[src/rtl/axi_vga_lite_regs.sv]
// axi_vga_lite_regs: AXI4-Lite slave register file exporting its registers to the VGA timing/colour logic.
// AW and W are buffered independently; a write commits once both buffers are full and no response is pending.
module axi_vga_lite_regs #(
    parameter int C_S_AXI_DATA_WIDTH = 32,
    parameter int C_S_AXI_ADDR_WIDTH = 4,
    localparam int N = 2 ** (C_S_AXI_ADDR_WIDTH - 2)
) (
    input  logic                            ACLK,
    input  logic                            ARESETN,
    input  logic [C_S_AXI_ADDR_WIDTH-1:0]   S_AXI_AWADDR,
    input  logic [2:0]                      S_AXI_AWPROT,
    input  logic                            S_AXI_AWVALID,
    output logic                            S_AXI_AWREADY,
    input  logic [C_S_AXI_DATA_WIDTH-1:0]   S_AXI_WDATA,
    input  logic [C_S_AXI_DATA_WIDTH/8-1:0] S_AXI_WSTRB,
    input  logic                            S_AXI_WVALID,
    output logic                            S_AXI_WREADY,
    output logic [1:0]                      S_AXI_BRESP,
    output logic                            S_AXI_BVALID,
    input  logic                            S_AXI_BREADY,
    input  logic [C_S_AXI_ADDR_WIDTH-1:0]   S_AXI_ARADDR,
    input  logic [2:0]                      S_AXI_ARPROT,
    input  logic                            S_AXI_ARVALID,
    output logic                            S_AXI_ARREADY,
    output logic [C_S_AXI_DATA_WIDTH-1:0]   S_AXI_RDATA,
    output logic [1:0]                      S_AXI_RRESP,
    output logic                            S_AXI_RVALID,
    input  logic                            S_AXI_RREADY,
    output logic [32*N-1:0]                 REG_OUT,
    output logic [N-1:0]                    REG_WR_STB
);
    localparam int IW = C_S_AXI_ADDR_WIDTH - 2;
    localparam int DW = C_S_AXI_DATA_WIDTH;
    logic            aw_full_q, aw_full_d, w_full_q, w_full_d;
    logic            bvalid_q, bvalid_d, rvalid_q, rvalid_d;
    logic            awready_q, awready_d, wready_q, wready_d, arready_q, arready_d;
    logic [IW-1:0]   aw_idx_q, aw_idx_d;
    logic [DW-1:0]   w_data_q, w_data_d, rdata_q, rdata_d;
    logic [DW/8-1:0] w_strb_q, w_strb_d;
    logic [N-1:0]    wr_stb_q, wr_stb_d;
    logic [DW-1:0]   regs_q [N];
    logic [DW-1:0]   regs_d [N];
    logic            aw_hs, w_hs, ar_hs, commit, unused_ok;

    assign aw_hs  = S_AXI_AWVALID & awready_q;
    assign w_hs   = S_AXI_WVALID & wready_q;
    assign ar_hs  = S_AXI_ARVALID & arready_q;
    assign commit = aw_full_q & w_full_q & ~bvalid_q;
    assign unused_ok = &{1'b0, S_AXI_AWPROT, S_AXI_ARPROT, S_AXI_AWADDR[1:0], S_AXI_ARADDR[1:0]};

    // Ready flags are registered copies of the next-state condition so they are low during reset.
    always_comb begin
        aw_full_d = commit ? 1'b0 : (aw_full_q | aw_hs);
        aw_idx_d  = aw_hs ? S_AXI_AWADDR[C_S_AXI_ADDR_WIDTH-1:2] : aw_idx_q;
        w_full_d  = commit ? 1'b0 : (w_full_q | w_hs);
        w_data_d  = w_hs ? S_AXI_WDATA : w_data_q;
        w_strb_d  = w_hs ? S_AXI_WSTRB : w_strb_q;
        bvalid_d  = commit | (bvalid_q & ~S_AXI_BREADY);
        awready_d = ~aw_full_d & ~bvalid_d;
        wready_d  = ~w_full_d & ~bvalid_d;
        rvalid_d  = ar_hs | (rvalid_q & ~S_AXI_RREADY);
        arready_d = ~rvalid_d;
        rdata_d   = ar_hs ? regs_q[S_AXI_ARADDR[C_S_AXI_ADDR_WIDTH-1:2]] : rdata_q;
        wr_stb_d  = commit ? (N'(1) << aw_idx_q) : '0;
        for (int k = 0; k < N; k++) begin
            regs_d[k] = regs_q[k];
            for (int i = 0; i < DW/8; i++)
                if (commit && aw_idx_q == IW'(k) && w_strb_q[i]) regs_d[k][8*i +: 8] = w_data_q[8*i +: 8];
        end
    end

    always_ff @(posedge ACLK or negedge ARESETN) begin
        if (!ARESETN) begin
            aw_full_q <= 1'b0;
            w_full_q  <= 1'b0;
            aw_idx_q  <= '0;
            w_data_q  <= '0;
            w_strb_q  <= '0;
            bvalid_q  <= 1'b0;
            rvalid_q  <= 1'b0;
            awready_q <= 1'b0;
            wready_q  <= 1'b0;
            arready_q <= 1'b0;
            rdata_q   <= '0;
            wr_stb_q  <= '0;
            for (int k = 0; k < N; k++) regs_q[k] <= '0;
        end else begin
            aw_full_q <= aw_full_d;
            w_full_q  <= w_full_d;
            aw_idx_q  <= aw_idx_d;
            w_data_q  <= w_data_d;
            w_strb_q  <= w_strb_d;
            bvalid_q  <= bvalid_d;
            rvalid_q  <= rvalid_d;
            awready_q <= awready_d;
            wready_q  <= wready_d;
            arready_q <= arready_d;
            rdata_q   <= rdata_d;
            wr_stb_q  <= wr_stb_d;
            for (int k = 0; k < N; k++) regs_q[k] <= regs_d[k];
        end
    end

    assign S_AXI_AWREADY = awready_q;
    assign S_AXI_WREADY  = wready_q;
    assign S_AXI_BRESP   = 2'b00;
    assign S_AXI_BVALID  = bvalid_q;
    assign S_AXI_ARREADY = arready_q;
    assign S_AXI_RDATA   = rdata_q;
    assign S_AXI_RRESP   = 2'b00;
    assign S_AXI_RVALID  = rvalid_q;
    assign REG_WR_STB    = wr_stb_q;

    for (genvar g = 0; g < N; g++) begin : g_out
        assign REG_OUT[32*g +: 32] = regs_q[g];
    end
endmodule

[config.mk]
export PLATFORM = ihp-sg13g2
export DESIGN_NAME = axi_vga_lite_regs
export DESIGN_NICKNAME = d
export VERILOG_FILES = /design/src/rtl/axi_vga_lite_regs.sv
export SDC_FILE = /design/constraint.sdc
export NUM_CORES = 1
export LEC_CHECK = 0
export BUFFER_PORTS_ARGS = -buffer_cell sg13g2_buf_1
export CAP_MARGIN = 20
export CELL_PAD_IN_SITES_DETAIL_PLACEMENT = 0
export CELL_PAD_IN_SITES_GLOBAL_PLACEMENT = 2
export CORE_UTILIZATION = 40
export CTS_BUF_LIST = sg13g2_buf_8 sg13g2_buf_16
export CTS_CLUSTER_DIAMETER = 150
export CTS_CLUSTER_SIZE = 6
export DETAILED_ROUTE_END_ITERATION = 10
export GPL_TIMING_DRIVEN = 0
export HOLD_SLACK_MARGIN = 0.15
export PLACE_DENSITY = 0.93
export SLEW_MARGIN = 30
export SYNTH_ARGS = -nofsm -noshare
export SYNTH_HDL_FRONTEND = slang
export SYNTH_SLANG_ARGS = --single-unit
[constraint.sdc]
create_clock -name ACLK -period 1.04 [get_ports ACLK]
set_input_delay 0.104 -clock ACLK [delete_from_list [all_inputs] [get_ports ACLK]]
set_output_delay 0.104 -clock ACLK [all_outputs]
set_load 0.02 [all_outputs]
[ihp-sg13g2_excerpts/config.mk]
# From ihp-sg13g2/config.mk (excerpt)
# A value set with ?= is a default, which the design's own settings replace.
export DONT_USE_CELLS += \
sg13g2_lgcp_1 \
sg13g2_sighold \
sg13g2_slgcp_1 \
sg13g2_dfrbp_2
export CORE_MARGIN ?= 17.5
export PLACE_DENSITY ?= 0.65
export MIN_ROUTING_LAYER    ?= Metal2
export MAX_ROUTING_LAYER    ?= Metal5
[ihp-sg13g2_excerpts/tech.lef]
# From ihp-sg13g2/lef/sg13g2_tech.lef (excerpt)
LAYER Metal2
  TYPE ROUTING ;
  DIRECTION VERTICAL ;
  PITCH 0.48 ;
  WIDTH 0.20 ;
END Metal2
LAYER Metal3
  TYPE ROUTING ;
  DIRECTION HORIZONTAL ;
  PITCH 0.42 ;
  WIDTH 0.20 ;
END Metal3
LAYER Metal4
  TYPE ROUTING ;
  DIRECTION VERTICAL ;
  PITCH 0.48 ;
  WIDTH 0.20 ;
END Metal4
LAYER Metal5
  TYPE ROUTING ;
  DIRECTION HORIZONTAL ;
  PITCH 0.42 ;
  WIDTH 0.20 ;
END Metal5
# From ihp-sg13g2/lef/sg13g2_stdcell.lef (excerpt)
SITE CoreSite
  CLASS CORE ;
  SIZE 0.48 BY 3.78 ;
END CoreSite
[ihp-sg13g2_excerpts/setRC.tcl]
# From ihp-sg13g2/setRC.tcl (excerpt)
# Resistance in kohm and capacitance in pF, per um of wire. Final timing uses extracted values instead.
set_layer_rc -layer Metal2 -resistance 2.53519E-03 -capacitance 1.69121E-04
set_layer_rc -layer Metal3 -resistance 1.54329E-03 -capacitance 1.82832E-04
set_layer_rc -layer Metal4 -resistance 6.31424E-04 -capacitance 1.66454E-04
set_layer_rc -layer Metal5 -resistance 6.84051E-04 -capacitance 8.57431E-05
set_wire_rc -signal -resistance 2.07259E-03 -capacitance 1.73072E-04
set_wire_rc -clock -resistance 2.48603E-03 -capacitance 1.44812E-04
[ihp-sg13g2_excerpts/cells.lib]
/* Parts of the Liberty data used for synthesis and timing (excerpt, values as in the source).
   Cells: for some kinds of gate, the type with the most total area after synthesis. It also covers
   part of the worst setup path after synthesis. Delay tables are given for some arcs of that path.
   The other tables are samples, cut to their first index points. Other cells, attributes and tables
   are omitted. */
/* ihp-sg13g2/lib/sg13g2_stdcell_typ_1p20V_25C.lib */
library (sg13g2_stdcell_typ_1p20V_25C) {
  delay_model : table_lookup;
  capacitive_load_unit (1,pf);
  leakage_power_unit : "1pW";
  time_unit : "1ns";
  voltage_unit : "1V";
  nom_temperature : 25;
  nom_voltage : 1.2;
  operating_conditions (sg13g2_stdcell_typ_1p20V_25C) {
    process : 1;
    temperature : 25;
    voltage : 1.2;
  }
  lu_table_template (TIMING_DELAY_7x7ds1) {
    variable_1 : input_net_transition;
    variable_2 : total_output_net_capacitance;
  }
  power_lut_template (passive_POWER_7x1ds1) {
    variable_1 : input_transition_time;
  }
  cell (sg13g2_buf_8) {
    area : 23.5872;
    cell_leakage_power : 692.69;
    pin (X) {
      direction : "output";
      function : "A";
    }
    pin (A) {
      direction : "input";
      capacitance : 0.00856578;
    }
  }
  cell (sg13g2_dfrbpq_1) {
    area : 48.9888;
    cell_leakage_power : 510.516;
    pin (Q) {
      direction : "output";
      function : "IQ";
    }
    pin (CLK) {
      direction : "input";
      capacitance : 0.00276968;
      internal_power () {
        rise_power (passive_POWER_7x1ds1) {
          index_1 ("0.0186, 0.0966, 0.174");
          values ( \
            "0.0110468, 0.0106605, 0.0106869" \
          );
        }
      }
    }
    pin (D) {
      direction : "input";
      capacitance : 0.00141962;
    }
    pin (RESET_B) {
      direction : "input";
      capacitance : 0.00508666;
    }
    ff (IQ,IQN) {
      clear : "RESET_B'";
      clocked_on : "CLK";
      next_state : "D";
    }
  }
  cell (sg13g2_mux2_1) {
    area : 18.144;
    cell_leakage_power : 246.339;
    pin (X) {
      direction : "output";
      function : "(!S*A0)+(S*A1)";
    }
    pin (A0) {
      direction : "input";
      capacitance : 0.00278055;
    }
    pin (A1) {
      direction : "input";
      capacitance : 0.00288461;
    }
    pin (S) {
      direction : "input";
      capacitance : 0.00505031;
    }
  }
  cell (sg13g2_nand2b_1) {
    area : 9.072;
    pin (Y) {
      direction : "output";
      function : "!(!A_N*B)";
      timing () {
        related_pin : "A_N";
        timing_sense : positive_unate;
        timing_type : combinational;
        cell_fall (TIMING_DELAY_7x7ds1) {
          index_1 ("0.0186, 0.0966, 0.174, 0.3294, 0.6408, 1.263, 2.5074");
          index_2 ("0.001, 0.0234, 0.039, 0.0648, 0.108, 0.18, 0.3");
          values ( \
            "0.0626503, 0.158686, 0.222765, 0.32854, 0.505194, 0.799829, 1.29049", \
            "0.0948581, 0.191487, 0.25572, 0.361616, 0.538731, 0.83314, 1.32399", \
            "0.11484, 0.211766, 0.276001, 0.381948, 0.558875, 0.853438, 1.34449", \
            "0.142651, 0.240671, 0.305152, 0.411212, 0.588038, 0.882696, 1.37386", \
            "0.179495, 0.280579, 0.34457, 0.450354, 0.627321, 0.922105, 1.41301", \
            "0.224471, 0.333789, 0.397423, 0.502937, 0.67897, 0.973889, 1.46451", \
            "0.27708, 0.403655, 0.467955, 0.573956, 0.750569, 1.04411, 1.53455" \
          );
        }
      }
    }
    pin (A_N) {
      direction : "input";
      capacitance : 0.00224218;
    }
    pin (B) {
      direction : "input";
      capacitance : 0.00302537;
    }
  }
  cell (sg13g2_or4_2) {
    area : 16.3296;
    pin (X) {
      direction : "output";
      function : "(A+B+C+D)";
      timing () {
        related_pin : "D";
        timing_sense : positive_unate;
        timing_type : combinational;
        cell_fall (TIMING_DELAY_7x7ds1) {
          index_1 ("0.0186, 0.0966, 0.174, 0.3294, 0.6408, 1.263, 2.5074");
          index_2 ("0.001, 0.0468, 0.078, 0.1296, 0.216, 0.36, 0.6");
          values ( \
            "0.18682, 0.292203, 0.337581, 0.403585, 0.504374, 0.666401, 0.933518", \
            "0.212708, 0.317836, 0.363231, 0.429702, 0.530555, 0.692662, 0.959767", \
            "0.239482, 0.344936, 0.39013, 0.456161, 0.557898, 0.719866, 0.986851", \
            "0.286299, 0.392996, 0.438613, 0.505019, 0.606918, 0.769431, 1.03655", \
            "0.357067, 0.467997, 0.514199, 0.58011, 0.682925, 0.846022, 1.11365", \
            "0.453487, 0.575072, 0.622548, 0.689729, 0.7914, 0.954938, 1.22299", \
            "0.581852, 0.722077, 0.773597, 0.844834, 0.947531, 1.11009, 1.37731" \
          );
        }
      }
    }
    pin (A) {
      direction : "input";
      capacitance : 0.00256792;
    }
    pin (B) {
      direction : "input";
      capacitance : 0.00249513;
    }
    pin (C) {
      direction : "input";
      capacitance : 0.0024635;
    }
    pin (D) {
      direction : "input";
      capacitance : 0.00237806;
    }
  }
}
; ---- Yosys cells after proc, flatten, opt, wreduce, memory -nomap -nowiden
; Index checks and enable logic that the tools add are counted.
[classes]
add_sub_neg = 0
mul = 0
div = 0
magnitude_cmp = 1
eq_ne = 3
n_shift = 1
mux = 6
bitwise_logic = 21
n_reduce_logical = 21
[op_table]
columns = operator, count
row1 = binary-select mux 32 bit (select 2 bit), 1
row2 = 2-to-1 mux 32 bit, 2
row3 = logical AND 1 bit, 20
row4 = bitwise AND 1 bit, 9
row5 = inverter 1 bit, 7
row6 = "equality test 2 bit, second input constant", 2
row7 = 2-to-1 mux 4 bit, 1
row8 = OR 1 bit, 4
row9 = "<< shifter 1 x 2 -> 4 bit, first input constant", 1
row10 = ">= comparator 3 bit, second input constant", 1
row11 = inverter 2 -> 3 bit, 1
row12 = "equality test 2 x 1 -> 1 bit, second input constant", 1
row13 = zero test 2 bit, 1
row14 = 2-to-1 mux 1 bit, 2
[totals]
register_bits = 209
latch_bits = 0
ramBits = 0
mem_bits_ro = 0
in_bits = 57
output_inout_bits = 173
wordCells = 81
memories = 0

; ---- Longest topological paths before layout
[depth]
word_depth = 5
depth_mapped = 5
ltp_nobuf = 3

; ---- Least setup slack after synthesis
; No wires, ideal clock.
[synth_timing]
path_kind = flip-flop to flip-flop
start = register bvalid_q (netlist: S_AXI_BVALID)
end = register regs_q, in the netlist REG_OUT[0]
setup_ns = 0.119
t_arrival_ns = 0.870
slack_ns = 0.051
path_stages_with_launch = 6
path_cell_list = dfrbpq_1 -> buf_8 -> nand2b_1 -> or4_2 -> buf_8 -> mux2_1
[synth_between]
elab_chain_len = 4
[synth_lines]
columns = element, line_no
row1 = "start, declared", 35  ; logic bvalid_q, bvalid_d, rvalid_q, rvalid_d;
row2 = "start signal, assigned", 93  ; bvalid_q <= bvalid_d;
row3 = inverter 1 bit, 48  ; assign commit = aw_full_q & w_full_q & ~bvalid_q;
row4 = bitwise AND 1 bit, 48
row5 = logical AND 1 bit (2 in series), 68  ; if (commit && aw_idx_q == IW'(k) && w_strb_q[i]) regs_d[k][8*i +: 8] = w_data_q[8*i +: 8];
row6 = "end, declared", 41  ; logic [DW-1:0] regs_q [N];
; No other way between the ends.
; A chain may end at the register's enable or synchronous reset.

; ---- Worst setup path in the final report
[layout_timing]
start = register bvalid_q (netlist: S_AXI_BVALID)
end = register regs_q, in the netlist REG_OUT[91]
; Same word-level chain as after synthesis.

; ---- Cells and area after synthesis, for the excerpt's cell types
[synth_cells_by_type]
columns = cell_type, count, area_um2
row1 = dfrbpq_1, 209, 10238.7
row2 = mux2_1, 165, 2993.8
row3 = buf_8, 11, 259.5
row4 = or4_2, 4, 65.3
row5 = nand2b_1, 4, 36.3
row6 = other types (19), 131, 2471.2
row7 = all cells, 524, 16064.7

; ---- Cell delays on the worst setup path before layout
; No wires, ideal clock.
[synth_launch]
path_kind = flip-flop to flip-flop
launch_clk_at_ns = 0.0000
[synth_path_arcs]
columns = cell_type, arc, edges, input_transition_ns, fanout, load_cap_pF, cell_delay_ns
row1 = dfrbpq_1, CLK->Q, rise->fall, 0.0000, 2, 0.0284, 0.2112
row2 = buf_8, A->X, fall->fall, 0.0936, 9, 0.0231, 0.1067
row3 = nand2b_1, A_N->Y, fall->fall, 0.0267, 4, 0.0110, 0.1088
row4 = or4_2, D->X, fall->fall, 0.0775, 1, 0.0084, 0.2234
row5 = buf_8, A->X, fall->fall, 0.0612, 8, 0.0400, 0.0972
row6 = mux2_1, S->X, fall->rise, 0.0317, 1, 0.0014, 0.1224
[synth_capture]
t_arrival_ns = 0.8698
t_required_ns = 0.9211
slack_ns = 0.0512

==> impl_metrics.yaml <==
global_route:
  grt.overflow.total: 0
  grt_max_degree: 9
  grt_first_pass_wirelength_um: 51620
  antenna_found_initial: 0
  grt_pass1_vias: 6168
  track_usage_pct: 8.371
floorplanning:
  die_w_um: 235.4
  die_y_um: 235.4
  core_um2: 39250
  start_util_pct: 40.93
  rows: 52
  dieArea_um2: 55420
  taps: 0
  io_pins: 230
worst_setup_path:
  cp_data_arrival_time_ns: 1.21
  reg2reg_slack_ns: 0.008
  crit_required_ns: 1.22
  startpoint_type: "flip-flop"
  rr_startpoint: "S_AXI_BVALID"
  crit_start: "S_AXI_BVALID"
  r2r-end: "REG_OUT[91]"
  end_kind: "flip-flop"
  worstRegToRegCells: 6
  path_max_fanout: 8
  critical_path_class: "flip-flop to flip-flop"
routing:
  wl_metal4_um: 97
  drt_iter0_drc: 224
  drtPass1Iterations: 4
  wirelength_metal2_um: 19070
  wl_metal3_um: 16080
  wl_per_cell_um: 39.03
  ant_nets: 0
  viasPerCell: 6.006
  drc: 0
  maxUsedRoutingLayer: "Metal4"
  vias: 5423
  drt_wl_total_um: 35250
sta:
  post-route-period-util_pct: 99.26
  drv_fanout: 0
  setup_violations: 0
  rsz0062_at_grt: "true"
  tns_ns: 0
  timing.final.max_slew_violations: 0
  hold_viol: 0
  period_minus_slack_ns: 1.032
  worst_pin_slew_ns: 0.3372
  skew_ns: 0.009975
  clock.fmax_ghz: 0.9688
  max_slew_margin_pct: 86.55
cts:
  cts_made_buffers: 44
  clk_pin_slew_ns: 0.02
  cts_root_buffer: "buf_8"
  cts.path.max_buffers: 3
  cts_tree: "done"
  cts.htree.levels: 3
  insertion_delay_ns: 0.31
  clock_sink_count: 209
power:
  power_per_cell_area_nw_per_um2: 1638
  leakage_nw: 1321
  power.share.clock_pct: 25.4
  combinationalPowerShare_pct: 23.6
  vdd_drop_max_mv: 17.75
  p_int_w: 0.02640
  swShare_pct: 24.29
  power_switching_w: 0.008469
  power_frac_seq_pct: 51.0
logic_synthesis:
  postSynthAreaPerCell_um2: 30.66
  ys_ff_latch: 209
  syn-cell-area_um2: 16060
  yosysSeqAreaShare_pct: 63.73
  yosysUniqueCellTypes: 24
  synth_cells: 524
  yosysWarnings: 1
placement:
  io_buffers: 213
  place_congestion: 0.5323
  dp_cells: 792
  dp_hpwl_um: 26160
  post_dp_cell_area_um2: 18010
cells_and_area:
  instances_no_fill: 903
  n_antenna_cell: 0
  mostFrequentLayoutCells: "270 x buf_1, 204 x dfrbpq_1, 165 x mux2_1"
  final_cell_area_um2: 21300
  drive_gt1_share_pct: 17.94
  area_delta_synth_final_pct: 32.56
  mostFrequentLayoutCell: "buf_1"
  nNetsFinal: 956
run:
  max_cap_violations: 0
hold_path:
  whs_path_depth: 4
  whs_endpoint: "w_strb_q[0]"
  hp-class: "primary input to flip-flop"
  hp-start: "S_AXI_WVALID"
run_status:
  outcome: "complete, no violations"
## power by group through the flow
stage	Clock, W	Sequential (W)	Combinational, W
6_report	0.00884	0.0178	0.00823
5_1_grt	0.00923	0.0182	0.00880
4_1_cts	0.00891	0.0179	0.00815
3_5_place_dp	0	0.0179	0.00769
3_3_place_gp	0	0.0180	0.00751
2_1_floorplan	0	0.0189	0.00357
## logic make-up after synthesis
logic type,synth area share [%]
muxes,30.33
DFF,63.73
buffers and inverters,3.422
AOI/OAI and AO/OA,0.4292
and+or+nand+nor,2.044
other,0.04518
## cell type report
type	count	area [µm²]
flip-flops and latches	209	10250
fillers	1946	17950
repair buffers	330	3023
multi-input cells	269	5362
clock buffers	49	2027
plain buffers	36	575.2
tie cells	4	29.03
inverters	5	27.22
clock inverters	1	5.443
## through the flow
step | total power (W) | hold WS (ns) | util (%) | setup WS, ns
floorplan | 0.02244 | 0.1836 | - | 0.05123
global placement | 0.02549 | 0.2688 | 44.92 | -4.126
detailed placement | 0.02555 | 0.2666 | 45.89 | -0.4262
CTS | 0.03491 | 0.1474 | 53.86 | -0.02323
global route | 0.03623 | 0.1783 | 54.26 | -0.04276
finish | 0.03487 | 0.1801 | 54.26 | 0.007747
## how the worst max path moves through the flow
stage                   end  cells past startpoint
3_3_place_gp    REG_OUT[88]                      1
3_5_place_dp   w_data_q[29]                      5
6_report        REG_OUT[91]                      6
5_1_grt         REG_OUT[93]                      6
2_1_floorplan    REG_OUT[0]                      5
4_1_cts         REG_OUT[66]                      6
## what timing repair did
action,CTS,global route
setup buffers,11,10
resized for setup,69,12
pin swaps,7,6
hold buffers,44,0
hold endpoints to repair,46,0
endpoints found under the setup margin,232,189
## worst max-delay path, cell delays in order (launching register included)
cell and delay (ns):
dfrbpq_2 0.21, buf_16 0.09, nand2b_1 0.10, buf_2 0.10
nor3_2 0.12, buf_8 0.13, mux2_1 0.16
## synthesized netlist by cell type, drive strengths merged
cell	number	area, µm²
nand2b	6	65.32
tielo	1	7.258
and3	1	12.70
buf	40	522.5
nand4	1	10.89
mux4	32	1219
nor2	7	50.80
dfrbpq	209	10240
or2	1	9.072
nand2	4	32.66
inv	5	27.22
a21oi	2	18.14
or4	4	65.32
nor3	9	81.65
a221oi	2	29.03
o21ai	1	9.072
a21o	1	12.70
mux2	198	3652
## registers in the layout, indices dropped and copies added, names as in the netlist
| signal | cells |
|---|---|
| w_full_q | 1 |
| S_AXI_BVALID | 1 |
| S_AXI_ARREADY | 1 |
| S_AXI_RVALID | 1 |
| w_strb_q | 4 |
| S_AXI_WREADY | 1 |
| S_AXI_RDATA | 32 |
| w_data_q | 32 |
| REG_WR_STB | 4 |
| REG_OUT | 128 |
| aw_idx_q | 2 |
| S_AXI_AWREADY | 1 |
| aw_full_q | 1 |
## per-layer routing
layer   vias to the layer above  global-route usage, %
Metal5                        -                      0
Metal4                        0                      0
Metal3                       21                  13.68
Metal2                     2528                  20.45
Metal1                     2874                      -
Note: power is estimated with default switching activity, not from simulation.
